**config.mk**
```make
export PLATFORM = ihp-sg13g2
export DESIGN_NAME = adder_pipe_nbit
export DESIGN_NICKNAME = d
export VERILOG_FILES = /design/src/rtl/adder_pipe_nbit.sv
export SDC_FILE = /design/constraint.sdc
export NUM_CORES = 1
export LEC_CHECK = 0
export BUFFER_PORTS_ARGS = -buffer_cell sg13g2_buf_2
export CAP_MARGIN = 20
export CORE_MARGIN = 20
export CORE_UTILIZATION = 60
export CTS_CLUSTER_DIAMETER = 60
export DETAILED_ROUTE_END_ITERATION = 7
export HOLD_SLACK_MARGIN = 0.08
export PLACE_DENSITY = 0.95
export SLEW_MARGIN = 20
export SYNTH_ARGS = -nofsm -noshare
export SYNTH_HDL_FRONTEND = slang
export SYNTH_SLANG_ARGS = --single-unit
```
**constraint.sdc**
```tcl
create_clock -name clk -period 2 [get_ports clk]
set_input_delay 0.2 -clock clk [delete_from_list [all_inputs] [get_ports clk]]
set_output_delay 0.2 -clock clk [all_outputs]
set_load 0.05 [all_outputs]
```
**src/rtl/adder_pipe_nbit.sv**
```systemverilog
// Pipelined WIDTH-bit add/subtract unit, one carry chunk per stage, valid/ready on both sides.
// Define ADDER_PIPE_SAT_EN to build signed saturation (requested per beat by Sat).

module adder_1bit #(
    parameter int unsigned IMPL_TYPE = 0
) (
    input  logic a,
    input  logic b,
    input  logic ci,
    output logic sum_c,
    output logic cout_c
);
    if (IMPL_TYPE == 0) begin : g_xor
        assign sum_c  = a ^ b ^ ci;
        assign cout_c = (a & b) | (ci & (a ^ b));
    end else begin : g_mux
        // Propagate-select form: carry passes through when a != b, else a generates/kills it.
        logic p;
        assign p      = a ^ b;
        assign sum_c  = p ? ~ci : ci;
        assign cout_c = p ? ci : a;
    end
endmodule

module adder_pipe_nbit #(
    parameter int unsigned WIDTH     = 32,
    parameter int unsigned STAGES    = 4,
    parameter int unsigned IMPL_TYPE = 0
) (
    input  logic             clk,
    input  logic             rst_n,
    input  logic             in_valid,
    output logic             in_ready,
    input  logic [WIDTH-1:0] A,
    input  logic [WIDTH-1:0] B,
    input  logic             Cin,
    input  logic             Sub,
    input  logic             Sat,
    output logic             out_valid,
    input  logic             out_ready,
    output logic [WIDTH-1:0] Sum,
    output logic             Cout,
    output logic             Ovf
);
    localparam int unsigned CHUNK = WIDTH / STAGES;
    localparam int unsigned LAST  = STAGES - 1;

`ifdef ADDER_PIPE_SAT_EN
    localparam logic [WIDTH-1:0] SAT_MAX = {1'b0, {(WIDTH-1){1'b1}}};
    localparam logic [WIDTH-1:0] SAT_MIN = {1'b1, {(WIDTH-1){1'b0}}};
`endif

    logic [STAGES-1:0]             valid_q, valid_d, carry_q, carry_d;
    logic [STAGES-1:0]             ovf_q, ovf_d, sat_q, sat_d;
    logic [STAGES-1:0][WIDTH-1:0]  a_q, a_d, b_q, b_d, sum_q, sum_d;

    logic [STAGES-1:0][WIDTH-1:0]  a_in, b_in, sum_in;
    logic [STAGES-1:0]             c_in, v_in, sat_in;
    logic [STAGES-1:0][CHUNK-1:0]  s_chunk;
    logic [STAGES-1:0]             co_chunk, cm_chunk;
    logic                          stall_c;

    assign stall_c  = valid_q[LAST] & ~out_ready;
    assign in_ready = ~stall_c;

    // Stage k consumes the port beat (k=0) or the register bank of stage k-1.
    always_comb begin : stage_inputs
        a_in      = '0;
        b_in      = '0;
        sum_in    = '0;
        c_in      = '0;
        v_in      = '0;
        sat_in    = '0;
        a_in[0]   = A;
        b_in[0]   = Sub ? ~B : B;
        c_in[0]   = Cin ^ Sub;
        v_in[0]   = in_valid;
        sat_in[0] = Sat;
        for (int unsigned k = 1; k < STAGES; k++) begin
            a_in[k]   = a_q[k-1];
            b_in[k]   = b_q[k-1];
            sum_in[k] = sum_q[k-1];
            c_in[k]   = carry_q[k-1];
            v_in[k]   = valid_q[k-1];
            sat_in[k] = sat_q[k-1];
        end
    end

    for (genvar k = 0; k < STAGES; k++) begin : g_stage
        for (genvar i = 0; i < CHUNK; i++) begin : g_bit
            logic ci, co;
            if (i == 0) begin : g_c0
                assign ci = c_in[k];
            end else begin : g_cn
                assign ci = g_bit[i-1].co;
            end
            adder_1bit #(.IMPL_TYPE(IMPL_TYPE)) u_cell (
                .a      (a_in[k][k*CHUNK+i]),
                .b      (b_in[k][k*CHUNK+i]),
                .ci     (ci),
                .sum_c  (s_chunk[k][i]),
                .cout_c (co)
            );
        end
        assign co_chunk[k] = g_bit[CHUNK-1].co;
        assign cm_chunk[k] = g_bit[CHUNK-1].ci;
    end

    // Each stage fills its own result chunk; only the last stage's Ovf/Sat matter.
    always_comb begin : stage_next
        valid_d = v_in;
        carry_d = co_chunk;
        ovf_d   = co_chunk ^ cm_chunk;
        sat_d   = sat_in;
        a_d     = a_in;
        b_d     = b_in;
        sum_d   = sum_in;
        for (int unsigned k = 0; k < STAGES; k++) begin
            sum_d[k][k*CHUNK +: CHUNK] = s_chunk[k];
        end
`ifdef ADDER_PIPE_SAT_EN
        if (sat_in[LAST] && ovf_d[LAST]) begin
            sum_d[LAST] = a_in[LAST][WIDTH-1] ? SAT_MIN : SAT_MAX;
        end
`endif
    end

    // Global stall: every stage holds while the output beat waits.
    always_ff @(posedge clk or negedge rst_n) begin
        if (!rst_n) begin
            valid_q <= '0;
            carry_q <= '0;
            ovf_q   <= '0;
            sat_q   <= '0;
            a_q     <= '0;
            b_q     <= '0;
            sum_q   <= '0;
        end else if (!stall_c) begin
            valid_q <= valid_d;
            carry_q <= carry_d;
            ovf_q   <= ovf_d;
            sat_q   <= sat_d;
            a_q     <= a_d;
            b_q     <= b_d;
            sum_q   <= sum_d;
        end
    end

    assign out_valid = valid_q[LAST];
    assign Sum       = sum_q[LAST];
    assign Cout      = carry_q[LAST];
    assign Ovf       = ovf_q[LAST];

    // Operand skew of the last stage and early-stage overflow bits have no consumer.
    logic unused_ok;
    assign unused_ok = ^{a_q[LAST], b_q[LAST], ovf_q, sat_q[LAST]};

endmodule

```
Word-level counts from Yosys, hierarchy flattened
Index checks and enable logic that the tools add are counted.

word-level totals
  register bits = 284
  input bits = 71
  output and inout port bits = 36
  logic and storage cells = 180

cells by class
  multiplexer cells = 1
  bitwise logic cells = 166

operator list
  kind         number
  $and 1x1->1  65
  $xor 1x1->1  65
  $mux 32      1
  $not 32->32  1
  $or 1x1->1   32
  $xor 4x4->4  1
  $not 1->1    2

Longest topological paths before layout
Gate-level depths: netlist of run 1.

  depth in word-level cells = 20
  mapped depth = 9

Modules after synthesis
A second synthesis of run 1 with hierarchy kept.

second synthesis, totals
  cell total of the unflattened synthesis = 590
  area, all modules = 15322.6 um2

modules (own cells, without submodules)
  module           times used  cells an instance  area each (um2)
  adder_pipe_nbit  1           430                13638.8
  adder_1bit       32          5                  52.6

Worst setup path after synthesis of run 1
OpenSTA, ideal clock, no wires.

  path kind = in2reg
  start = input port Cin
  end = register sum_q (netlist bit sum_d[39])
  setup time = 138 ps
  arrival time = 1248 ps
  data required time = 1862 ps
  setup slack = 614 ps
  stages on the path = 8
  path buffers = 1
  path through = buf_16 nand2b_2 a221oi_1 o21ai_1 and4_2 or4_1 a21o_1 a221oi_1

between the ends
  word-level cells in the longest chain between the ends = 16

ends and longest elaborated chain
  element               RTL line  RTL
  start, declared       36        input logic Cin,
  $xor 1x1->1           76        c_in[0] = Cin ^ Sub;
  $and 1x1->1           15        assign cout_c = (a & b) | (ci & (a ^ b));
  $or 1x1->1            15
  $and 1x1->1           15
  $or 1x1->1            15
  $and 1x1->1           15
  $or 1x1->1            15
  $and 1x1->1           15
  $or 1x1->1            15
  $and 1x1->1           15
  $or 1x1->1            15
  $and 1x1->1           15
  $or 1x1->1            15
  $and 1x1->1           15
  $or 1x1->1            15
  $xor 1x1->1           14        assign sum_c = a ^ b ^ ci;
  end signal, assigned  145       sum_q <= sum_d;
  end, declared         55        logic [STAGES-1:0][WIDTH-1:0] a_q, a_d, b_q, b_d, sum_q, sum_d;

No other way between the ends.
A chain may end at the register's enable or synchronous reset.

Worst setup path after layout of run 1
  start = register valid_q[3]
  end = output port in_ready

between the ends
  word-level cells in the longest chain between the ends = 2

ends and longest elaborated chain
  element                 RTL line  RTL
  start, declared         53        logic [STAGES-1:0] valid_q, valid_d, carry_q, carry_d;
  start signal, assigned  139       valid_q <= valid_d;
  $and 1x1->1             63        assign stall_c = valid_q[LAST] & ~out_ready;
  $not 1->1               64        assign in_ready = ~stall_c;
  end, declared           33        output logic in_ready,

No other way between the ends.

==> results of run 1 <==
-- area by class of cell --
type                    count  area, um2
fillers                  1013       6950
multi-input cells         571       6700
repair buffers            236       2390
flip-flops and latches    185       9060
clock buffers              49       1500
inverters                  20        109
clock inverters             7       38.1
-- worst register-to-register path: cells and delay by family (launching register included) --
family	cells	stage delay [ns]
AO/OA/AOI/OAI	5	0.99
flip-flops	1	0.22
AND/OR/NAND/NOR	2	0.27
-- flip-flops by register name, summed over array words and instances, names as in the netlist --
signal and flops:
valid_q 4, b_d 48, ovf_q 1, Sum 32
sum_d 48, a_d 48, carry_q 4
-- power by group through the flow --
| stage | Combinational (W) | Sequential [W] | Clock (W) |
|---|---|---|---|
| 2_1_floorplan | 0.00278 | 0.00828 | 0 |
| 3_3_place_gp | 0.00398 | 0.00796 | 0 |
| 3_5_place_dp | 0.00417 | 0.00805 | 0 |
| 4_1_cts | 0.00432 | 0.00804 | 0.00355 |
| 5_1_grt | 0.00472 | 0.00818 | 0.00371 |
| 6_report | 0.00435 | 0.00805 | 0.00354 |
-- metrics by stage --
step                      area, um2  instances  hold slack [ns]
after floorplan               16400        837            0.262
after global placement        17500        963            0.271
after CTS                     19800       1068            0.121
after global routing          19800       1068            0.135
final                         19800       1068            0.132
after detailed placement      17500        963            0.277
-- routing by layer --
layer / up-vias / global-route usage (%) / share of wire (%)
Metal1: 3500 / - / -
Metal3: 236 / 14.0 / 40
Metal2: 3241 / 27.0 / 56
Metal4: 2 / 0.506 / 3.6
Metal5: - / 0 / 0.019
-- path summary, 6_finish.rpt --
kind                       startpoint    endpoint  slack (ns)
max in group asynchronous       rst_n     a_d[40]        1.16
setup / recovery           valid_q[3]    in_ready        0.37
hold reg to reg            valid_q[2]  valid_q[3]        0.28
min in group asynchronous       rst_n     b_d[59]        0.26
hold / removal                   A[7]  carry_q[0]        0.13
setup reg to reg             b_d[120]     Sum[31]        0.39
-- cells by family (layout without fill, tap and decap cells) --
group                     Yosys count  after routing
and+or+nand+nor                   228            228
buffers and inverters              81            312
xor gates and xnor gates           86             86
DFF                               185            185
AOI/OAI and AO/OA                 140            140
muxes                             117            117
-- cells in the final DEF (no fill, tap or decap), types with 16 or more instances in the layout --
cell and count:
mux2_1 117, buf_8 34, xnor2_1 64, nor2_1 49
dfrbpq_1 185, nand3_1 20, o21ai_1 70, a21oi_1 39
inv_1 27, nand2_1 77, buf_2 110, buf_1 74
dlygate4sd3_1 49, xor2_1 22, buf_16 16, nor3_1 18
-- repair_timing --
item,CTS,global route
endpoints found under the hold margin,49,0
hold buffers,49,0
gates resized for setup,0,0
==> reports/qor.csv, run 1 <==
stage,metric,value,unit
synth,Post-Synthesis Cells,837,
global_routing,global-route wire length before repair,49200,um
floorplan,die extent in x,205,um
detailed_routing,Metal3 routed WL,12600,um
finish,antenna fix cells,0,
detailed_routing,DR pass1 iterations,5,
outcome,status,"finished, violations left",
worst_setup_path,CP most frequent cell,buf_2,
synth,most instantiated cells after synthesis,"dfrbpq_1 (185), mux2_1 (117), nand2_1 (77)",
timing,Highest Clock Rate,614,MHz
timing,worst clock skew,0.0171,ns
power,Reg power frac,50.5,%
power,power per cell area,804,mW/mm2
global_routing,antenna violations before repair,0,
clock_network,H-tree lvl count,5,
synth,Post-Synthesis Cell Area,0.0164,mm2
floorplan,Die ar.,0.0421,mm2
synth,Synth warnings,1,
synth,most used flip-flop cell after synthesis,dfrbpq_1,
worst_setup_path,critical path cell sequence,"nor2b_1, inv_1, buf_8, buf_2, buf_1, buf_2",
synth,simple-gate area share of the yosys netlist,12.0,%
floorplan,Die H,205,um
timing,setup TNS,0,ns
timing,Final Slew Violations,0,
global_routing,grt ovf,0,
finish,Layout Nets,1134,
worst_hold_path,Hold Crit Depth,3,
detailed_routing,Metal4 WL,1150,um
finish,"Area growth, synth to finish",20.9,%
place,Final HPWL DP,21200,um
timing,max-fanout violation count,1,
detailed_routing,Vias,6979,
clock_network,clk sink count,185,
synth,xor/xnor share of the synthesized area,7.62,%
timing,RSZ-0062 raised after global routing,no,
clock_network,TritonCTS clock tree,built,
floorplan,Tapcells,0,
outcome,violated checks,fanout limit,
timing,Final Hold Vio Count,0,
synth,syn nets,908,
detailed_routing,Post-DRT Antenna Nets,0,
floorplan,IO Pins,107,
clock_network,"CTS clk-pin slew, worst paths",0.03,ns
floorplan,Core Box Area,0.0268,mm2
place,Placer Congestion,0.528,
synth,most common cell in the synthesized netlist,dfrbpq_1,
synth,sequential cell area fraction in the yosys report,55.3,%
synth,main area contributors after synthesis,"dfrbpq_1 (55%), mux2_1 (13%), xnor2_1 (5.7%), o21ai_1 (3.9%), nand2_1 (3.4%)",
worst_setup_path,Worst Path Required,1.80,ns
worst_setup_path,CP Buf/Inv Count,5,
detailed_routing,Via density,6.53,
worst_setup_path,Worst path max stage delay,0.21,ns
detailed_routing,Metal2 WL,17700,um
global_routing,total global-route track usage,10.0,%
worst_setup_path,Setup crit start kind,flip-flop,
synth,flop and latch count out of synthesis,185,
synth,"Avg Cell Area, Syn",19.6,um2
timing,Relative slew margins,88.4,%
detailed_routing,Initial DRC Count,438,
synth,proportion of netlist area held by the largest area contributor,55.3,%
clock_network,cts bufs inserted,49,
power,sw frac,27.2,%
timing,Final Cycle Share,81.5,%
worst_setup_path,CP Class,flip-flop to output pin,
worst_setup_path,"delay-heaviest family, CP",buffers and inverters,
power,Comb pwr share,27.3,%
worst_setup_path,critical path peak fanout,8,
power,Clk network pwr share,22.2,%
power,P_sw,0.00433,W
global_routing,pin count of the biggest net entering global routing,17,
global_routing,vias in the first global route,7021,
timing,Final min period,1.63,ns
worst_setup_path,Critical Path AT,1.43,ns
power,total power,0.0159,W
worst_setup_path,crit end category,output pin,
detailed_routing,final wirelength,31400,um
power,Lkg Pwr,620,nW
finish,"Core Util, Final",74.0,%
worst_hold_path,Hold Path Class,input pin to flip-flop,
place,pre-CTS setup slack,0.428,ns
run,Max-cap violations,0,
synth,Synth cell types,32,
floorplan,cell row count,43,
synth,complex-gate fraction of the synthesized area,8.37,%
power,Peak VDD IR,7.95,mV
worst_setup_path,critical-path cell with the highest stage delay,buf_1,
synth,largest family of logic cells by synthesized area,multiplexers,
synth,proportion of synthesized area in mux cells,13.0,%
detailed_routing,DR WL/cell,29.4,um
detailed_routing,drt drc,0,
clock_network,worst skew pair latency,0.38,ns
clock_network,Root Driver,buf_8,
floorplan,Initial Util,61.2,%
synth,biggest area consumer among synthesized cells,dfrbpq_1,
place,input/output buffers,105,
clock_network,total setup buffers inserted after CTS,0,
worst_setup_path,critical path depth,6,
worst_setup_path,R2R cell count,7,
timing,min setup slack post-route,0.370,ns
clock_network,Longest Clk Path Bufs,3,
power,P_int,0.0116,W
finish,share of cells above drive strength 1,15.4,%
timing,Worst-Margin Slew,0.292,ns
timing,count of final setup violators,0,
Note: power is estimated with default switching activity, not from simulation.
==> inputs of run 2 (changes only) <==
- ABC_AREA: not set -> 1
- CORE_UTILIZATION: 60 -> 57
- PLACE_DENSITY: 0.95 -> 0.92
- clock period: 2 -> 1.5 ns (I/O delays scaled with it)
==> run 2 against run 1 <==
Net effect: the run ends with fanout limit, setup timing unresolved; critical path depth rose by 12; worst setup slack got worse by 0.46 ns; flip-flop and latch count did not move; count of clock-buffer cells in the layout did not move; hold slack got worse by 0.046 ns; critical endpoint is now carry_q[1]; highest routed layer unchanged.
==> reports/qor.csv, run 2 <==
stage,metric,value,unit,change
power,Reg power frac,49.6,%,-0.9 points
power,P_int,0.0154,W,+33%
global_routing,global-route wire length before repair,44400,um,-9.7%
outcome,violated checks,"fanout limit, setup timing",,
finish,Non-Filler Instances,1120,,+4.9%
timing,RSZ-0062 raised after global routing,yes,,
worst_setup_path,crit end category,flip-flop,,
synth,Post-Synthesis Cells,795,,-5.0%
floorplan,Tapcells,0,,unchanged
worst_setup_path,FF-to-FF Start,a_d[40],,
worst_setup_path,CP Launch Point,a_d[40],,
timing,Final Slew Violations,0,,unchanged
global_routing,antenna violations before repair,0,,unchanged
outcome,status,"finished, violations left",,
synth,biggest area consumer among synthesized cells,dfrbpq_1,,
timing,Highest Clock Rate,630,MHz,
clock_network,cts bufs inserted,49,,unchanged
place,input/output buffers,105,,unchanged
worst_setup_path,R2R Setup Slk,-0.09,ns,-0.48 ns
place,Final HPWL DP,19000,um,-10%
finish,Layout Nets,1186,,+4.6%
clock_network,"CTS clk-pin slew, worst paths",0.03,ns,about the same
floorplan,Core Box Area,0.0257,mm2,-4.0%
floorplan,Die H,202,um,-1.4%
place,Placer Congestion,0.522,,-1.1%
clock_network,clk sink count,185,,unchanged
synth,most instantiated cells after synthesis,"dfrbpq_1 (185), nand2_1 (111), o21ai_1 (73)",,
floorplan,IO Pins,107,,unchanged
synth,proportion of netlist area held by the largest area contributor,60.4,%,+5.1 points
worst_setup_path,reg2reg end,carry_q[1],,
worst_hold_path,Hold Path Class,input pin to flip-flop,,
clock_network,H-tree lvl count,5,,unchanged
power,P_sw,0.00574,W,+32%
detailed_routing,DR pass1 iterations,4,,-1
worst_setup_path,crit path capture,carry_q[1],,
floorplan,die extent in x,202,um,-1.4%
clock_network,worst skew pair latency,0.37,ns,about the same
power,total power,0.0212,W,+33%
floorplan,Die ar.,0.0409,mm2,-2.9%
detailed_routing,Metal4 WL,1340,um,+17%
detailed_routing,Metal3 routed WL,10400,um,-17%
synth,Synth cell types,21,,-34%
synth,main area contributors after synthesis,"dfrbpq_1 (60%), mux2_1 (5.6%), nand2_1 (5.4%), xnor2_1 (4.9%), o21ai_1 (4.4%)",,
synth,flop and latch count out of synthesis,185,,unchanged
global_routing,grt ovf,0,,unchanged
detailed_routing,Metal2 WL,16800,um,-5.0%
detailed_routing,Via density,5.85,,-10%
timing,Final Hold Vio Count,0,,unchanged
global_routing,pin count of the biggest net entering global routing,17,,unchanged
worst_setup_path,critical path peak fanout,2,,-6
finish,"Core Util, Final",75.3,%,+1.2 points
global_routing,vias in the first global route,6440,,-8.3%
synth,most common cell in the synthesized netlist,dfrbpq_1,,
synth,Post-Synthesis Cell Area,0.0150,mm2,-8.4%
power,Lkg Pwr,582,nW,-6.2%
detailed_routing,Vias,6551,,-6.1%
finish,"commonest non-fill, non-tap cell in the layout",dfrbpq_1,,
worst_setup_path,Setup crit start kind,flip-flop,,
clock_network,Root Driver,buf_8,,
synth,sequential cell area fraction in the yosys report,60.4,%,+5.1 points
floorplan,cell row count,42,,-2.3%
timing,Worst-Margin Slew,0.302,ns,+0.00979 ns
detailed_routing,final wirelength,28600,um,-9.0%
timing,count of final setup violators,3,,+3
power,Clk network pwr share,22.2,%,about the same
run,Max-cap violations,0,,unchanged
timing,max-fanout violation count,1,,unchanged
timing,Final Hold Slack,0.0857,ns,-0.0464 ns
timing,worst clock skew,0.00824,ns,-0.00887 ns
floorplan,Initial Util,58.4,%,-2.8 points
worst_setup_path,Worst Path Required,1.74,ns,-0.06 ns
power,Peak VDD IR,9.84,mV,+24%
detailed_routing,drt drc,0,,unchanged
synth,most used flip-flop cell after synthesis,dfrbpq_1,,
synth,Synth warnings,1,,unchanged
clock_network,TritonCTS clock tree,built,,
timing,Final min period,1.59,ns,
finish,fillers,965,,-4.7%
timing,Final Cycle Share,106,%,
worst_setup_path,Critical Path AT,1.82,ns,+0.39 ns
power,power per cell area,1090,mW/mm2,+36%
detailed_routing,Initial DRC Count,376,,-14%
timing,Relative slew margins,88.0,%,-0.39 points
worst_setup_path,CP Class,flip-flop to flip-flop,,
power,Comb pwr share,28.2,%,+0.9 points
synth,syn nets,866,,-4.6%
finish,antenna fix cells,0,,unchanged
finish,share of cells above drive strength 1,20.6,%,+5.2 points
place,cell total after placement,966,,+0.31%
global_routing,total global-route track usage,9.26,%,-0.75 points
finish,"Area growth, synth to finish",28.7,%,
finish,"commonest cells after routing, fill and taps aside","dfrbpq_1 (180), buf_1 (125), buf_2 (121), nand2_1 (104), o21ai_1 (73)",,
clock_network,Longest Clk Path Bufs,3,,unchanged
worst_setup_path,R2R cell count,18,,+11
power,sw frac,27.1,%,-0.060 points
timing,min setup slack post-route,-0.0862,ns,-0.456 ns
synth,"Avg Cell Area, Syn",18.9,um2,-3.6%
detailed_routing,Post-DRT Antenna Nets,0,,unchanged
detailed_routing,DR WL/cell,25.6,um,-13%
-- run 2: layer usage --
layer   GRT usage (%)  vias to the layer above  share of wire (%)
Metal3           11.9                      203                 36
Metal5              0                        -              0.073
Metal1              -                     3365                  -
Metal2           26.9                     2981                 59
Metal4         0.0644                        2                4.7
-- run 2: final cells by class --
type	instances	area (um2)	share of cell area, %
flip-flops and latches	185	9070	46.9
clock inverters	7	38.1	0.197
multi-input cells	513	5340	27.6
inverters	58	321	1.66
repair buffers	308	3050	15.8
clock buffers	49	1500	7.78
-- run 2: through the flow --
step | instance area [um2] | TNS [ns] | setup WS, ns
finish | 19300 | -0.225 | -0.0862
global route | 19300 | -1.08 | -0.199
detailed placement | 16500 | -0.110 | -0.0289
global placement | 16500 | 0 | 0.0489
CTS | 19200 | 0 | 0.0100
floorplan | 15000 | 0 | 0.201
-- run 2: kinds of logic after synthesis --
kind of cell / Yosys count / share of synthesized area, %
multiplexers: 46 / 5.56
AND/OR/NAND/NOR: 237 / 12.7
XOR/XNOR: 86 / 8.32
flip-flops: 185 / 60.4
AO/OA/AOI/OAI: 144 / 8.80
buffers and inverters: 97 / 4.27
-- run 2: worst min-delay path by stage --
stage	startpoint	endpoint	slack, ns	depth (start not counted)
3_5_place_dp	valid_q[2]	valid_q[3]	0.28	1
5_1_grt	A[6]	carry_q[0]	0.09	5
2_1_floorplan	rst_n	Sum[0]	0.25	0
6_report	A[6]	carry_q[0]	0.09	5
4_1_cts	A[6]	sum_d[39]	0.1	5
3_3_place_gp	valid_q[2]	valid_q[3]	0.28	1
-- run 2: what timing repair did --
item | 4_1_cts | 5_1_grt
endpoints found under the hold margin | 51 | 2
pin swaps | 5 | 16
setup buffers | 29 | 23
gates resized for setup | 4 | 16
hold buffers | 52 | 1
setup endpoints to repair | 6 | 15
-- run 2: power by group through the flow --
stage	Sequential [W]	Combinational (W)	Clock (W)
final	0.0105	0.00596	0.00470
after global routing	0.0107	0.00650	0.00495
after CTS	0.0105	0.00564	0.00473
after detailed placement	0.0105	0.00523	0
after global placement	0.0104	0.00499	0
after floorplan	0.0110	0.00312	0
-- run 2: worst max-delay path, cell delays in order, from the launching register on --
cell,delay (ns)
dfrbpq_1,0.20
xor2_1,0.18
nand2_1,0.11
o21ai_1,0.08
buf_1,0.11
nand2_2,0.05
o21ai_1,0.07
nand2_1,0.09
nand2_2,0.05
nand2_2,0.05
nand2_2,0.04
nand2_2,0.05
nand2_2,0.04
nand2_2,0.05
nand2_2,0.05
nand2_2,0.06
nand2_2,0.05
nand2_2,0.05
a22oi_1,0.08
==> inputs of run 3 (changes only) <==
- CELL_PAD_IN_SITES_DETAIL_PLACEMENT: not set -> 1
- CELL_PAD_IN_SITES_GLOBAL_PLACEMENT: not set -> 2
- CORE_UTILIZATION: 57 -> 40
- PLACE_DENSITY: 0.92 -> 0.93
==> run 3 against run 2 <==
Net effect: the flow still finishes with violations (fanout limit, setup timing); clock skew increased by 0.011 ns; first-iteration DRC count fell by 40%; core utilization fell by 22 points; register-to-register slack improved by 0.09 ns; critical path depth increased by 4; count of clock-buffer cells in the layout is the same.
==> reports/qor.csv, run 3 (synthesized netlist as in run 2, its figures left out) <==
stage,metric,value,unit,change
global_routing,global-route wire length before repair,44700,um,+0.63%
worst_setup_path,crit end category,flip-flop,,
worst_setup_path,R2R Setup Slk,0,ns,+0.09 ns
timing,Relative slew margins,88.0,%,about the same
detailed_routing,DR pass1 iterations,4,,unchanged
floorplan,die extent in x,234,um,+16%
clock_network,cts bufs inserted,49,,unchanged
worst_setup_path,Worst path max stage delay,0.14,ns,-0.06 ns
timing,Highest Clock Rate,606,MHz,-3.8%
power,Peak VDD IR,11.4,mV,+15%
power,sw frac,26.8,%,-0.33 points
worst_setup_path,R2R cell count,18,,unchanged
clock_network,TritonCTS clock tree,built,,
power,Reg power frac,49.9,%,+0.3 points
clock_network,"CTS clk-pin slew, worst paths",0.03,ns,about the same
detailed_routing,Metal3 routed WL,11300,um,+8.5%
outcome,status,"finished, violations left",,
finish,"Core Util, Final",53.3,%,-22 points
detailed_routing,Vias,6224,,-5.0%
detailed_routing,final wirelength,28800,um,+0.56%
finish,share of cells above drive strength 1,19.9,%,-0.69 points
detailed_routing,Initial DRC Count,224,,-40%
worst_setup_path,critical-path cell with the highest stage delay,xnor2_1,,
global_routing,total global-route track usage,6.91,%,-2.3 points
worst_setup_path,Critical Path AT,1.90,ns,+0.08 ns
global_routing,antenna violations before repair,0,,unchanged
detailed_routing,Via density,5.44,,-7.0%
power,power per cell area,1080,mW/mm2,-1.6%
power,P_sw,0.00563,W,-2.0%
global_routing,pin count of the biggest net entering global routing,17,,unchanged
floorplan,Tapcells,0,,unchanged
detailed_routing,DR WL/cell,25.2,um,-1.5%
clock_network,Longest Clk Path Bufs,3,,unchanged
worst_hold_path,hold_sp,A[2],,
global_routing,GR Util Metal3,9.93,%,-1.9 points
place,Final HPWL DP,20100,um,+6.1%
timing,worst clock skew,0.0188,ns,+0.0106 ns
worst_setup_path,Worst Path Required,1.75,ns,about the same
power,P_int,0.0154,W,-0.34%
worst_setup_path,FF-to-FF Start,a_d[120],,
floorplan,Die ar.,0.0546,mm2,+33%
worst_setup_path,CP most frequent cell,buf_1,,
floorplan,Core Box Area,0.0366,mm2,+42%
timing,Worst-Margin Slew,0.301,ns,-0.00107 ns
detailed_routing,Metal4 WL,306,um,-77%
place,pre-CTS setup slack,-0.0406,ns,-0.0117 ns
detailed_routing,Post-DRT Antenna Nets,0,,unchanged
detailed_routing,Metal2 WL,17200,um,+2.0%
worst_hold_path,Hold Crit Depth,4,,-1
worst_setup_path,reg2reg end,Sum[31],,
timing,RSZ-0062 raised after global routing,yes,,
global_routing,Most Crowded Layer GR,Metal2,,
global_routing,vias in the first global route,6760,,+5.0%
global_routing,grt Metal4 use,0.0801,%,+0.016 points
power,total power,0.0210,W,-0.78%
timing,Final Slew Violations,0,,unchanged
clock_network,H-tree lvl count,5,,unchanged
floorplan,IO Pins,107,,unchanged
global_routing,grt ovf,0,,unchanged
timing,max-fanout violation count,1,,unchanged
floorplan,Die H,234,um,+16%
finish,Non-Filler Instances,1144,,+2.1%
run,Max-cap violations,0,,unchanged
timing,setup TNS,-0.151,ns,+0.0735 ns
place,Placer Congestion,0.506,,-3.2%
power,Clk network pwr share,22.4,%,+0.2 points
power,Lkg Pwr,1110,nW,+91%
finish,"commonest cells after routing, fill and taps aside","dfrbpq_1 (179), buf_1 (151), buf_2 (118), nand2_1 (103), o21ai_1 (73)",,
worst_setup_path,Setup crit start kind,input pin,,
clock_network,clk sink count,185,,unchanged
global_routing,routing usage on Metal2,18.6,%,-8.3 points
worst_setup_path,critical path cell sequence,"buf_4, xnor2_1, nor2_2, buf_1, buf_1, buf_1, buf_1, buf_1, buf_1, buf_1, buf_1, buf_1, buf_1, buf_1, buf_1, buf_1, buf_1, buf_1, buf_1, nor2b_1, xnor2_1, a21oi_1",,
floorplan,cell row count,50,,+19%
worst_setup_path,CP Class,input pin to flip-flop,,
finish,"commonest non-fill, non-tap cell in the layout",dfrbpq_1,,
finish,antenna fix cells,0,,unchanged
timing,Final min period,1.65,ns,+0.0628 ns
finish,fillers,2334,,+140%
clock_network,Root Driver,buf_8,,
timing,Final Cycle Share,110,%,+4.2 points
finish,"Area growth, synth to finish",29.8,%,
detailed_routing,drt drc,0,,unchanged
place,cell total after placement,985,,+2.0%
floorplan,Initial Util,41.1,%,-17 points
worst_hold_path,Hold Path Class,input pin to flip-flop,,
finish,Layout Nets,1210,,+2.0%
place,input/output buffers,105,,unchanged
power,Comb pwr share,27.7,%,-0.5 points
timing,count of final setup violators,2,,-1
clock_network,worst skew pair latency,0.38,ns,about the same
worst_hold_path,Hold Path End,sum_d[34],,
timing,Final Hold Vio Count,0,,unchanged
worst_setup_path,critical path peak fanout,7,,+5
outcome,violated checks,"fanout limit, setup timing",,
timing,min setup slack post-route,-0.149,ns,-0.0628 ns
run 3: power groups by stage:
stage	registers, W	logic, W	clock network, W
6_report	0.0105	0.00581	0.00471
2_1_floorplan	0.0110	0.00312	0
4_1_cts	0.0105	0.00561	0.00478
3_5_place_dp	0.0105	0.00529	0
5_1_grt	0.0106	0.00646	0.00501
3_3_place_gp	0.0105	0.00508	0
run 3: worst max-delay path by stage:
stage	endpoint	start	depth (start not counted)	slack (ns)
CTS	sum_d[119]	a_d[80]	18	0.002
finish	sum_d[32]	Sub	22	-0.15
detailed placement	sum_d[39]	Sub	15	-0.04
global route	sum_d[32]	Sub	22	-0.27
global placement	sum_d[39]	Sub	18	0.03
floorplan	sum_d[79]	b_d[40]	18	0.20
run 3: timing repair:
action                     in CTS  in global routing
hold endpoints to repair       54                  4
setup endpoints to repair       8                 12
setup buffers                  19                 33
hold buffers                   52                  2
pin swaps                       6                 14
resized for setup               5                 10
run 3: critical path, delay by kind of cell:
family                 cells  cell delay (ns)
AO/OA/AOI/OAI              1             0.06
AND/OR/NAND/NOR            2             0.15
buffers and inverters     17             1.30
XOR/XNOR                   2             0.23
run 3: through the flow:
stage	hold slack [ns]	cell area, um2
6_report	0.120	19500
5_1_grt	0.0838	19500
4_1_cts	0.0803	19200
3_5_place_dp	0.279	16700
3_3_place_gp	0.276	16700
2_1_floorplan	0.247	15000
run 3: final cells by class:
| type | instances | area, um2 | share of cell area, % |
|---|---|---|---|
| clock inverters | 7 | 38.1 | 0.195 |
| repair buffers | 332 | 3220 | 16.5 |
| clock buffers | 49 | 1500 | 7.72 |
| flip-flops and latches | 185 | 9070 | 46.6 |
| multi-input cells | 513 | 5340 | 27.4 |
| inverters | 58 | 316 | 1.62 |
run 3: layer usage:
metal,vias to the layer above,part of all wire (%)
Metal4,0,1.1
Metal3,39,39
Metal5,-,0
Metal1,3419,-
Metal2,2766,60
